`config.mk`:
```
export PLATFORM = asap7
export DESIGN_NAME = cmp_seq
export DESIGN_NICKNAME = d
export VERILOG_FILES = /design/src/rtl/cmp_seq.sv
export SDC_FILE = /design/constraint.sdc
export NUM_CORES = 1
export LEC_CHECK = 0
export ABC_AREA = 0
export BUFFER_PORTS_ARGS = -buffer_cell BUFx2_ASAP7_75t_R
export CAP_MARGIN = 20
export CORE_UTILIZATION = 55
export CORNER = WC
export CTS_BUF_LIST = BUFx2_ASAP7_75t_R
export DETAILED_ROUTE_END_ITERATION = 10
export GPL_TIMING_DRIVEN = 0
export PLACE_DENSITY = 0.91
export SLEW_MARGIN = 20
export SYNTH_ARGS = -nofsm -noshare
export SYNTH_HDL_FRONTEND = slang
export SYNTH_SLANG_ARGS = --single-unit
```
`constraint.sdc`:
```
# times in ps, capacitances in fF
create_clock -name clk -period 620 [get_ports clk]
set_clock_uncertainty 10 [all_clocks]
set_input_delay 93 -clock clk [delete_from_list [all_inputs] [get_ports clk]]
set_output_delay 93 -clock clk [all_outputs]
set_load 0.5 [all_outputs]
```
`src/rtl/cmp_seq.sv`:
```
// rtl/cmp_seq.sv - multi-cycle MSB-first magnitude comparator, DIGIT bits per clock
module cmp_seq #(
  parameter int WIDTH = 8,
  parameter int DIGIT = 2
) (
  input  logic             clk,
  input  logic             rst,
  input  logic             start,
  input  logic             signed_mode,
  input  logic [WIDTH-1:0] a,
  input  logic [WIDTH-1:0] b,
  output logic             busy,
  output logic             done,
  output logic             gt,
  output logic             lt,
  output logic             eq
);

  localparam int NCHUNK = WIDTH / DIGIT;
  localparam int IDXW   = (NCHUNK > 1) ? $clog2(NCHUNK) : 1;

  typedef enum logic [1:0] {
    IDLE = 2'd0,
    SCAN = 2'd1,
    DONE = 2'd2
  } state_t;

  state_t           state;
  state_t           state_n;
  logic [WIDTH-1:0] a_sh;
  logic [WIDTH-1:0] b_sh;
  logic [WIDTH-1:0] sign_flip;
  logic [IDXW-1:0]  idx;
  logic [DIGIT-1:0] a_top;
  logic [DIGIT-1:0] b_top;
  logic             load;
  logic             decide;

  // Operands are shifted left each cycle so the chunk under test is always at the top.
  assign a_top     = a_sh[WIDTH-1 -: DIGIT];
  assign b_top     = b_sh[WIDTH-1 -: DIGIT];
  assign sign_flip = WIDTH'(signed_mode) << (WIDTH - 1);

  always_comb begin
    state_n = state;
    load    = 1'b0;
    decide  = 1'b0;
    case (state)
      IDLE: begin
        if (start) begin
          load    = 1'b1;
          state_n = SCAN;
        end
      end
      SCAN: begin
        if ((a_top != b_top) || (idx == '0)) begin
          decide  = 1'b1;
          state_n = DONE;
        end
      end
      DONE: begin
        if (start) begin
          load    = 1'b1;
          state_n = SCAN;
        end else begin
          state_n = IDLE;
        end
      end
      default: state_n = IDLE;
    endcase
  end

  always_ff @(posedge clk) begin
    if (rst) begin
      state <= IDLE;
      a_sh  <= '0;
      b_sh  <= '0;
      idx   <= '0;
      busy  <= 1'b0;
      done  <= 1'b0;
      gt    <= 1'b0;
      lt    <= 1'b0;
      eq    <= 1'b0;
    end else begin
      state <= state_n;
      busy  <= (state_n == SCAN);
      done  <= (state_n == DONE);
      if (load) begin
        // Inverting both MSBs maps two's-complement order onto unsigned order.
        a_sh <= a ^ sign_flip;
        b_sh <= b ^ sign_flip;
        idx  <= IDXW'(NCHUNK - 1);
      end else if (state == SCAN) begin
        a_sh <= a_sh << DIGIT;
        b_sh <= b_sh << DIGIT;
        idx  <= idx - 1'b1;
      end
      if (decide) begin
        gt <= (a_top > b_top);
        lt <= (a_top < b_top);
        eq <= (a_top == b_top);
      end
    end
  end

endmodule

```
After elaboration in Yosys (flattened, before gate mapping). Index checks and enable logic that the tools add are counted.

Mux-type cells: 14. $lt $le $gt $ge: 2. Eq/ne operators: 6. Bitwise logic cells: 2. Add/subtract/negate cells: 1. Reductions and logical operators: 5.

Operator list (number): 8-bit two-way mux (4); 8-bit XOR (2); 2-bit two-way mux (4); 2-bit one-hot mux with 3 select lines (1); 1-bit two-way mux (5); 2-bit by 1-bit == test with 1-bit output, second input constant (2); 2-bit == test, second input constant (2); 2-bit logical NOT (2); 2-bit == test (1); 2-bit > comparator (1); 2-bit < comparator (1); 2-bit inequality test (1); 2-bit nonzero test (1); 2-bit OR reduction (1); 2-bit by 1-bit subtractor with 2-bit output, second input constant (1); 1-bit logical OR (1).

Output and inout bits: 5. Flip-flop bits (word level): 25. Bits of input ports: 20. Logic and storage cells: 39.

Depth between registers and ports, before layout. Gate-level depths: netlist (run 1).

Depth in word-level cells: 5. Depth in mapped cells: 6. Gate-level depth less buffers: 4.

Worst setup path after synthesis (run 1). No wires, ideal clock.

Kind: reg2reg. Start point: reg a_sh[7]. End point: reg state[0]. Stages on the path, launching flop included: 6. Clock period less this slack: 331.4 ps. Path buffers: 1. Path slack: 288.6 ps. Arrival: 292.1 ps. Setup time: 29.3 ps. Data required time: 580.7 ps. Cells stage by stage: DFFHQNx1 > XOR2x1 > OA211x2 > BUFx6f > NOR2x1 > AND3x2.

Cells in the longest elaborated chain, start to end: 4.

RTL lines: start, declared (line 30) `logic [WIDTH-1:0] a_sh;`; start signal, assigned (line 90) `a_sh <= a ^ sign_flip;`; start signal, assigned (line 94) `a_sh <= a_sh << DIGIT;`; 2-bit inequality test (line 56) `if ((a_top != b_top) || (idx == '0)) begin`; 1-bit logical OR (line 56); 2-bit two-way mux (line 56); 2-bit one-hot mux with 3 select lines (line 48) `case (state)`; end signal, assigned (line 85) `state <= state_n;`; end, declared (line 28) `state_t state;`.

Every way passes these cells. A chain may end at the register's enable or synchronous reset.

==> results.md, run 1 <==
* Status: complete, no violations
* Commonest non-fill, non-tap cell in the layout: BUFx2
* Reg clk slew, reported paths at 68 ps
* Tot GR Track Use at 0.06474
* DRC at 0
* Global-route wire length before repair at 482 um
* IR drop worst, VDD at 0.002546 V
* Count of final hold-check violations at 0
* Clock root cell: BUFx2
* Placed cells at 185
* Worst Hold Path Cells at 2
* Total gr overflow at 0
* Clock group share of total power at 0.167
* Num CTS Buffers at 3
* RSZ-0062 raised after global routing: false
* Max FO, Critical Path at 10
* Slowest CP cell: DFFHQNx1
* DRT iter0 DRCs at 30
* Post-CTS Resized at 0
* Core Area at 27.70 sq um
* Die H at 7.441 um
* Worst-path cell chain: INVx1, BUFx2, BUFx2
* Port Buffers at 23
* Starting Density at 0.5879
* Sw Ratio at 0.3163
* Seq/Total Area, Yosys at 0.4118
* Row cnt at 19
* Reg2Reg Setup Slack at 263 ps
* Layout Area Growth over Synthesis at 18.98%
* Post-DP HPWL at 213.6 um
* Comb pwr share at 0.339
* Final-layout fill cell count at 168
* Setup_tns at 0 ps
* ANT nets after route at 0
* Vias at 1132
* Post-DR vias/cell at 5.989
* Int Pwr at 63.17 uW
* Largest net degree at the start of global routing at 15
* Clk sinks at 23
* Crit start category: flip-flop
* Vias in the first global route at 1155
* CP bufs+invs at 3
* Fin crit share at 0.6811
* Synth warnings at 1
* Worst Setup End Kind: output port
* Post-synthesis cell type count at 26
* CTS Hold Buffers Added at 0
* Setup Fix Bufs, Post-CTS at 0
* Share of cells above drive strength 1 at 0.4238
* Cell taking the most area after synthesis: DFFHQNx1
* Static leakage at 223.5 nW
* Levels on crit path at 3
* CP Class: flip-flop to output port
* Worst slew pin tran at 81.13 ps
* Post-DR wirelength/cell at 1.471 um
* Worst Hold Slack at 44.19 ps
* Die Span X at 7.441 um
* Final number of max-transition violations at 0
* Final setup fails at 0
* DR pass1 iterations at 2
* Fmax at 2368 MHz
* Post-Route WL at 278 um
* CTS tree: done
* Delay-heaviest family, CP: buffers and inverters
* Cell Area, Synth at 16.29 sq um
* Most frequent cells in the layout: 31 x BUFx2, 23 x DFFHQNx1, 19 x INVx1
* HP Class: input port to flip-flop
* Period minus WS final at 422.3 ps
* Fin util at 0.6995
* Reg power frac at 0.494
* I/O pin total at 25
* Clk Latency, worst-skew pair at 75 ps
* PD cells at 4786 mW/mm^2
* Syn_area_per_cell at 0.1313 sq um
* Switch Pwr at 29.33 uW
* Max stage delay on crit path at 102 ps
* Synth top area share at 0.4118
* Worst EP required at 517 ps
* Final std cells w/o fill at 189
* Routability-driven placement congestion ratio at 0.4736
* Cells on worst reg2reg path at 5
* Die ar. at 55.37 sq um
* Max-cap violation count at 0
* Most frequent CP cell: BUFx2
* Synth Instances at 124
* Slew margin rel. at 0.7465
* WP data arrival at 319 ps
* Syn nets at 144
* Most area-consuming cells after synthesis: DFFHQNx1 41%, OA21x2 10%, NOR2x1 9.1%
* Max Buffers Root-to-Sink at 2
* Seq cells post-synth at 23
* Antenna diodes at 0
* H-Tree Depth at 1
* # nets final at 172
area by class of cell:
cell class / count / area (sq um) / area share
Sequential cell: 23 / 6.707 / 0.3461
Tap cell: 38 / 1.108 / 0.05719
Multi-Input combinational cell: 74 / 8.004 / 0.4131
Clock buffer: 3 / 0.2187 / 0.01129
Clock inverter: 1 / 0.08748 / 0.004515
Buffer: 8 / 0.7436 / 0.03837
Inverter: 19 / 0.8311 / 0.04289
Timing Repair Buffer: 23 / 1.677 / 0.08653
synth_stat cells:
cell      count
AND3x2        1
AO221x1       2
NAND2x1       4
AND2x4        1
XNOR2x2       4
OA211x2       2
DFFHQNx1     23
OR3x1         2
AND2x2        2
INVx1        19
AND3x1        1
AO32x1       10
OR4x1         1
NOR2x1       17
OA22x2        1
OAI21x1       1
XOR2x1        1
XOR2x2        1
AOI21x1       4
BUFx2         5
BUFx3         1
OAI22x1       1
AND4x2        1
AO21x1        1
BUFx6f        2
OA21x2       16
path summary, 6_finish.rpt:
check | startpoint | to
worst min-delay path | rst | a_sh[0]
worst max-delay path | state[0] | busy
worst min register to register | b_sh[7] | b_sh[7]
worst max register to register | a_sh[7] | gt
sequential cells by signal (all words and copies together) (netlist names):
name   count
eq         1
state      2
lt         1
gt         1
a_sh       8
b_sh       8
idx        2
through the flow:
stage / power (mW) / cell area (sq um) / setup WS (ps)
2_1_floorplan: 0.07284 / 16.29 / 288.6
3_3_place_gp: 0.07806 / 19.07 / 266.8
3_5_place_dp: 0.07863 / 19.07 / 266.2
4_1_cts: 0.09289 / 19.38 / 196.3
5_1_grt: 0.09581 / 19.38 / 182.8
6_report: 0.09273 / 19.38 / 197.7
metal layers:
metal	GRT usage	vias to the layer above	routed length (um)
M1	-	471	-
M2	0.1378	593	113
M3	0.1271	56	128
M6	0	0	0
M7	0	-	0
M5	0.02439	0	12
M4	0.02681	12	23
logic make-up after synthesis:
group / count (synthesis) / synth area share
AO/OA/AOI/OAI: 38 / 0.2632
XOR/XNOR: 6 / 0.05998
buffers and inverters: 27 / 0.09669
flip-flops: 23 / 0.4118
AND/OR/NAND/NOR: 30 / 0.1683
power groups by stage:
| stage | Combinational (mW) | Clock, mW | Sequential, mW |
|---|---|---|---|
| floorplan | 0.0261 | 0 | 0.0468 |
| global placement | 0.0309 | 0 | 0.0472 |
| detailed placement | 0.0313 | 0 | 0.0473 |
| CTS | 0.0315 | 0.0155 | 0.0459 |
| global route | 0.0329 | 0.0166 | 0.0463 |
| finish | 0.0314 | 0.0155 | 0.0458 |
Note: power is estimated with default switching activity, not from simulation.
==> inputs of run 2 (changes only) <==
ABC_AREA = 1   (was 0)
CORE_UTILIZATION = 52   (was 55)
PLACE_DENSITY = 0.89   (was 0.91)
clock period = 369 ps   (was 620 ps; I/O delays follow)
==> run 2 against run 1 <==
  * Global-route usage fell by 0.21 points
  * Count of clock-buffer cells in the layout did not move
  * Die area rose by 13%
  * Sequential share of layout area fell by 4.8 points
  * Wire length rose by 3.2%
  * Non-clock buffer count rose by 14
==> results.md, run 2 <==
* Post-DR wirelength/cell at 1.323 um (was 1.471 um)
* Crit start category: flip-flop (unchanged)
* Post-synthesis cell type count at 23 (was 26)
* PD cells at 7405 mW/mm^2 (was 4786 mW/mm^2)
* Vias at 1217 (was 1132)
* M2 WL at 110 um (was 113 um)
* Most numerous cell in the Yosys netlist: DFFHQNx1 (unchanged)
* Hold_sp: rst (unchanged)
* Die ar. at 62.65 sq um (was 55.37 sq um)
* Reg2reg start: state[0] (was a_sh[7])
* Final number of max-transition violations at 0 (unchanged)
* Reg2Reg Setup Slack at 52 ps (was 263 ps)
* Die H at 7.915 um (was 7.441 um)
* Cells on worst reg2reg path at 5 (unchanged)
* CTS Hold Buffers Added at 14 (was 0)
* Worst Setup SP: state[0] (unchanged)
* Total gr overflow at 0 (unchanged)
* Global-route wire length before repair at 491 um (was 482 um)
* Fin crit share at 0.8587
* Clk Latency, worst-skew pair at 73 ps (was 75 ps)
* DR pass1 iterations at 2 (unchanged)
* WP data arrival at 358 ps (was 319 ps)
* Area after DPL at 21.17 sq um (was 19.07 sq um)
* Routability-driven placement congestion ratio at 0.4908 (was 0.4736)
* Period minus WS final at 316.8 ps
* Status: complete, no violations (unchanged)
* Share of cells above drive strength 1 at 0.3771 (was 0.4238)
* Layout Area Growth over Synthesis at 23.48% (was 18.98%)
* Cell taking the most area after synthesis: DFFHQNx1 (unchanged)
* Syn_area_per_cell at 0.1368 sq um (was 0.1313 sq um)
* Antenna diodes at 0 (unchanged)
* Final setup fails at 0 (unchanged)
* Post-DR vias/cell at 5.608 (was 5.989)
* Vias in the first global route at 1222 (was 1155)
* DRT iter0 DRCs at 14 (was 30)
* Row cnt at 21 (was 19)
* ANT nets after route at 0 (unchanged)
* Cell Area, Synth at 18.20 sq um (was 16.29 sq um)
* Post-CTS Resized at 0 (unchanged)
* Max FO, Critical Path at 10 (unchanged)
* Max Buffers Root-to-Sink at 2 (unchanged)
* Comb pwr share at 0.400 (was 0.339)
* Fmax at 3156 MHz
* Largest net degree at the start of global routing at 14 (was 15)
* Seq/Total Area, Yosys at 0.3686 (was 0.4118)
* H-Tree Depth at 1 (unchanged)
* Num CTS Buffers at 3 (unchanged)
* Most frequent cells in the layout: 43 x BUFx2, 23 x DFFHQNx1, 22 x INVx1 (was 31 x BUFx2, 23 x DFFHQNx1, 19 x INVx1)
* Async set or reset register ratio after synthesis at 0 (unchanged)
* RSZ-0062 raised after global routing: false (unchanged)
* Port Buffers at 24 (was 23)
* Worst slew pin tran at 101.9 ps (was 81.13 ps)
* IR drop worst, VDD at 0.006024 V (was 0.002546 V)
* Reg power frac at 0.449 (was 0.494)
* Syn nets at 153 (was 144)
* Commonest non-fill, non-tap cell in the layout: BUFx2 (unchanged)
* Setup_tns at 0 ps (unchanged)
* CP Class: flip-flop to flip-flop (was flip-flop to output port)
* Synth warnings at 1 (unchanged)
* DRC at 0 (unchanged)
* Endpoint of the worst hold path: b_sh[7] (was a_sh[0])
* Count of final hold-check violations at 0 (unchanged)
* Worst Hold Slack at 3.611 ps (was 44.19 ps)
* RR Endpoint: a_sh[2] (was gt)
* Slew margin rel. at 0.6816 (was 0.7465)
* HP Class: input port to flip-flop (unchanged)
* Worst EP required at 410 ps (was 517 ps)
* Worst Setup End Kind: flip-flop (was output port)
* Post-Route WL at 287 um (was 278 um)
* Clock root cell: BUFx2 (unchanged)
* Wire length on M3 at 148 um (was 128 um)
* Int Pwr at 107.8 uW (was 63.17 uW)
* Starting Density at 0.5452 (was 0.5879)
* Synth Instances at 133 (was 124)
* Sw Ratio at 0.3504 (was 0.3163)
* Clk sinks at 23 (unchanged)
* Most area-consuming cells after synthesis: DFFHQNx1 37%, AOI22x1 11%, AOI21x1 9.0% (was DFFHQNx1 41%, OA21x2 10%, NOR2x1 9.1%)
* Tot GR Track Use at 0.06265 (was 0.06474)
* Synth top area share at 0.3686 (was 0.4118)
* Clock group share of total power at 0.151 (was 0.167)
* Worst Hold Path Cells at 3 (was 2)
* Max-cap violation count at 0 (unchanged)
* Core Area at 33.37 sq um (was 27.70 sq um)
* Post-DP HPWL at 219.6 um (was 213.6 um)
* # nets final at 196 (was 172)
* CTS tree: done (unchanged)
* I/O pin total at 25 (unchanged)
* Routed length on M4 at 21 um (was 23 um)
* Tot Pwr at 166.4 uW (was 92.73 uW)
* Commonest cells post-synth: 23 x DFFHQNx1, 22 x INVx1, 14 x AOI21x1, 14 x AOI22x1, 10 x NOR2x1 (was 23 x DFFHQNx1, 19 x INVx1, 17 x NOR2x1)
* Die Span X at 7.915 um (was 7.441 um)
* Post-route cell area at 22.47 sq um (was 19.38 sq um)
* Reg clk slew, reported paths at 63 ps (was 68 ps)
* Seq cells post-synth at 23 (unchanged)
* Biggest regs: a_sh: 8 flops, b_sh: 8 flops (unchanged)
* Static leakage at 247.0 nW (was 223.5 nW)
* Switch Pwr at 58.30 uW (was 29.33 uW)
* Top_reg_cell synth: DFFHQNx1 (unchanged)
* Setup Fix Bufs, Post-CTS at 0 (unchanged)
## run 2: area by class of cell
class	instances	area, sq um
fillers	162	10.91
multi-input cells	80	9.448
flip-flops and latches	23	6.707
repair buffers	38	2.770
well taps	42	1.225
inverters	23	1.050
plain buffers	7	0.9914
clock buffers	3	0.2187
clock inverters	1	0.05832
## run 2: how the worst max path moves through the flow
stage / slack, ps / endpoint
2_1_floorplan: 71 / state[0]
3_3_place_gp: 59 / state[0]
3_5_place_dp: 57 / state[0]
4_1_cts: 52 / a_sh[2]
5_1_grt: 43 / a_sh[2]
6_report: 52 / a_sh[2]
## run 2: power groups by stage
| stage | logic (mW) | registers (mW) | clock network, mW |
|---|---|---|---|
| 2_1_floorplan | 0.0555 | 0.0768 | 0 |
| 3_3_place_gp | 0.0640 | 0.0772 | 0 |
| 3_5_place_dp | 0.0650 | 0.0773 | 0 |
| 4_1_cts | 0.0672 | 0.0748 | 0.0253 |
| 5_1_grt | 0.0698 | 0.0752 | 0.0268 |
| 6_report | 0.0666 | 0.0747 | 0.0251 |
## run 2: through the flow
stage | worst slack, ps | std cells | utilization
5_1_grt | 42.54 | 217 | 0.6732
3_3_place_gp | 59.01 | 199 | 0.6343
3_5_place_dp | 56.60 | 199 | 0.6343
2_1_floorplan | 70.84 | 133 | -
6_report | 52.15 | 217 | 0.6732
4_1_cts | 51.91 | 217 | 0.6732
## run 2: per-layer routing
layer / share of wire / GRT usage
M2: 0.38 / 0.1202
M3: 0.52 / 0.1406
M4: 0.073 / 0.02686
M5: 0.024 / 0.01571
M6: 0 / 0
M7: 0 / 0
## run 2: critical path, cell delays in order (launching register included)
cell      delay [ps]
DFFHQNx1         108
AND2x2            52
BUFx6f            40
BUFx6f            39
AOI22x1           22
AOI21x1           20
## run 2: cells by family (layout without fill, tap and decap cells)
kind of cell,after synthesis,count (layout),synth area share
buf+inv,30,72,0.1122
flops,23,23,0.3686
xor+xnor,6,6,0.05288
compound gates,41,41,0.2724
simple gates,33,33,0.1939
==> inputs of run 3 (changes only) <==
ABC_AREA = default   (was 1)
BUFFER_PORTS_ARGS = -buffer_cell BUFx4_ASAP7_75t_R   (was -buffer_cell BUFx2_ASAP7_75t_R)
CORE_UTILIZATION = 51   (was 52)
CTS_BUF_LIST = BUFx8_ASAP7_75t_R   (was BUFx2_ASAP7_75t_R)
==> run 3 against run 2 <==
  * Largest cell class unchanged
  * Clock power rose by 58%
  * Power rose by 3.9%
  * Fmax fell by 9.9%
  * Die area fell by 6.6%
  * Critical endpoint is now busy
  * Setup slack got worse by 35 ps
  * Non-clock buffer count fell by 14
  * Count of clock-buffer cells in the layout did not move
  * Critical path type is now flip-flop to output port
==> results.md, run 3 (synthesized netlist as in run 1, its figures left out) <==
* Status: complete, no violations (unchanged)
* Period minus WS final at 351.5 ps (was 316.8 ps)
* IR drop worst, VDD at 0.006143 V (was 0.006024 V)
* Slowest CP cell: DFFHQNx1 (unchanged)
* DRC at 0 (unchanged)
* Die H at 7.650 um (was 7.915 um)
* Antenna diodes at 0 (unchanged)
* Crit start category: flip-flop (unchanged)
* Vias in the first global route at 1179 (was 1222)
* Post-DP HPWL at 223.3 um (was 219.6 um)
* Worst-path cell chain: INVx2, BUFx3, BUFx4 (was AND2x2, BUFx6f, BUFx6f, AOI22x1, AOI21x1)
* Max-cap violation count at 0 (unchanged)
* Tot GR Track Use at 0.06428 (was 0.06265)
* Final setup fails at 0 (unchanged)
* CP Class: flip-flop to output port (was flip-flop to flip-flop)
* Num CTS Buffers at 3 (unchanged)
* Worst Hold Slack at 27.61 ps (was 3.611 ps)
* Layout Area Growth over Synthesis at 25.24% (was 23.48%)
* Fin crit share at 0.9525 (was 0.8587)
* Post-DR vias/cell at 5.801 (was 5.608)
* Total gr overflow at 0 (unchanged)
* I/O pin total at 25 (unchanged)
* Routability-driven placement congestion ratio at 0.4582 (was 0.4908)
* ANT nets after route at 0 (unchanged)
* H-Tree Depth at 1 (unchanged)
* Port Buffers at 23 (was 24)
* Delay-heaviest family, CP: buffers and inverters (was flip-flops)
* Max Buffers Root-to-Sink at 2 (unchanged)
* Fin util at 0.6726 (was 0.6732)
* Vias at 1108 (was 1217)
* Reg clk slew, reported paths at 24 ps (was 63 ps)
* Share of cells above drive strength 1 at 0.4238 (was 0.3771)
* Worst EP required at 304 ps (was 410 ps)
* Slew margin rel. at 0.7453 (was 0.6816)
* DRT iter0 DRCs at 32 (was 14)
* Max FO, Critical Path at 10 (unchanged)
* Post-Route WL at 287 um (unchanged)
* HP Class: input port to flip-flop (unchanged)
* RSZ-0062 raised after global routing: false (unchanged)
* Die ar. at 58.52 sq um (was 62.65 sq um)
* Global-route wire length before repair at 489 um (was 491 um)
* DR pass1 iterations at 4 (was 2)
* Post-DR wirelength/cell at 1.503 um (was 1.323 um)
* CTS tree: done (unchanged)
* Static leakage at 251.7 nW (was 247.0 nW)
* Clk sinks at 23 (unchanged)
* Core Area at 30.33 sq um (was 33.37 sq um)
* Clk Latency, worst-skew pair at 64 ps (was 73 ps)
* Worst slew pin tran at 81.52 ps (was 101.9 ps)
* Die Span X at 7.650 um (was 7.915 um)
* Most frequent cells in the layout: 23 x DFFHQNx1, 23 x BUFx4, 19 x INVx1 (was 43 x BUFx2, 23 x DFFHQNx1, 22 x INVx1)
* Count of final hold-check violations at 0 (unchanged)
* CP bufs+invs at 3 (was 2)
* # nets final at 172 (was 196)
* Setup_tns at 0 ps (unchanged)
* Biggest regs: a_sh: 8 flops, b_sh: 8 flops (unchanged)
* WP data arrival at 286 ps (was 358 ps)
* Fmax at 2845 MHz (was 3156 MHz)
* Final number of max-transition violations at 0 (unchanged)
* Largest net degree at the start of global routing at 13 (was 14)
* Row cnt at 20 (was 21)
* Starting Density at 0.5370 (was 0.5452)
* Post-route cell area at 20.40 sq um (was 22.47 sq um)
* PD cells at 8477 mW/mm^2 (was 7405 mW/mm^2)
* Worst Setup End Kind: output port (was flip-flop)
* CTS Hold Buffers Added at 0 (was 14)
* Max stage delay on crit path at 98 ps (was 108 ps)
* Clock root cell: BUFx8 (was BUFx2)
* Area after DPL at 19.80 sq um (was 21.17 sq um)
## run 3: changes by cell type in the layout (fill, tap and decap cells not counted), sizes merged, moves of 4 or more
| cell | before | now |
|---|---|---|
| OA21 | 4 | 16 |
| AO32 | 0 | 10 |
| BUF | 48 | 34 |
| AOI21 | 14 | 4 |
| AOI22 | 14 | 0 |
| AO21 | 6 | 1 |
| NAND3 | 5 | 0 |
| NOR2 | 12 | 17 |
| INV | 24 | 20 |
| NAND2 | 9 | 4 |
## run 3: final cells by class
class	instances	area, sq um
well taps	40	1.166
plain buffers	8	0.7582
fillers	156	9.929
multi-input cells	74	8.004
clock buffers	3	0.5249
inverters	19	0.8456
clock inverters	1	0.04374
repair buffers	23	2.347
flip-flops and latches	23	6.707
## run 3: final timing paths
kind / from / end / slack, ps / cells after the start
min: rst / lt / 28 / 2
max reg2reg: state[0] / b_sh[6] / 23 / 6
min reg2reg: b_sh[7] / b_sh[7] / 83 / 1
max: state[0] / busy / 18 / 3
## run 3: through the flow
stage | setup WS, ps | total power [mW] | std cells
after global placement | 30.30 | 0.1334 | 187
after floorplan | 37.63 | 0.1223 | 124
after detailed placement | 26.21 | 0.1346 | 187
final | 17.52 | 0.1729 | 191
after global routing | 12.13 | 0.1775 | 191
after CTS | 7.383 | 0.1731 | 191
## run 3: worst reg2reg max path, stage delays in order (launching register included)
cell and delay, ps:
DFFHQNx1 98, AND2x4 51, AO21x1 37, BUFx3 38
BUFx6f 40, NOR2x1 21, OA21x2 33
## run 3: per-layer routing
layer  GRT usage  routed length, um  up-vias  share of wire
M1             -                  -      470              -
M7             0                  0        -              0
M3        0.1361                147       51           0.51
M4       0.02049                 22       17          0.077
M2        0.1293                102      570           0.36
M6             0                  0        0              0
M5       0.02670                 14        0          0.049
## run 3: what timing repair did
action,CTS,global route
setup buffers,0,0
resized for setup,1,1
endpoints found under the setup margin,1,1
pin swaps,0,0
## run 3: power by group
part           switching, mW  total (mW)  leakage [nW]  internal, mW
Sequential           0.00682      0.0777          62.7        0.0708
Clock                 0.0175      0.0396          10.3        0.0221
Combinational         0.0244      0.0556           179        0.0310
Total                 0.0488       0.173           252         0.124
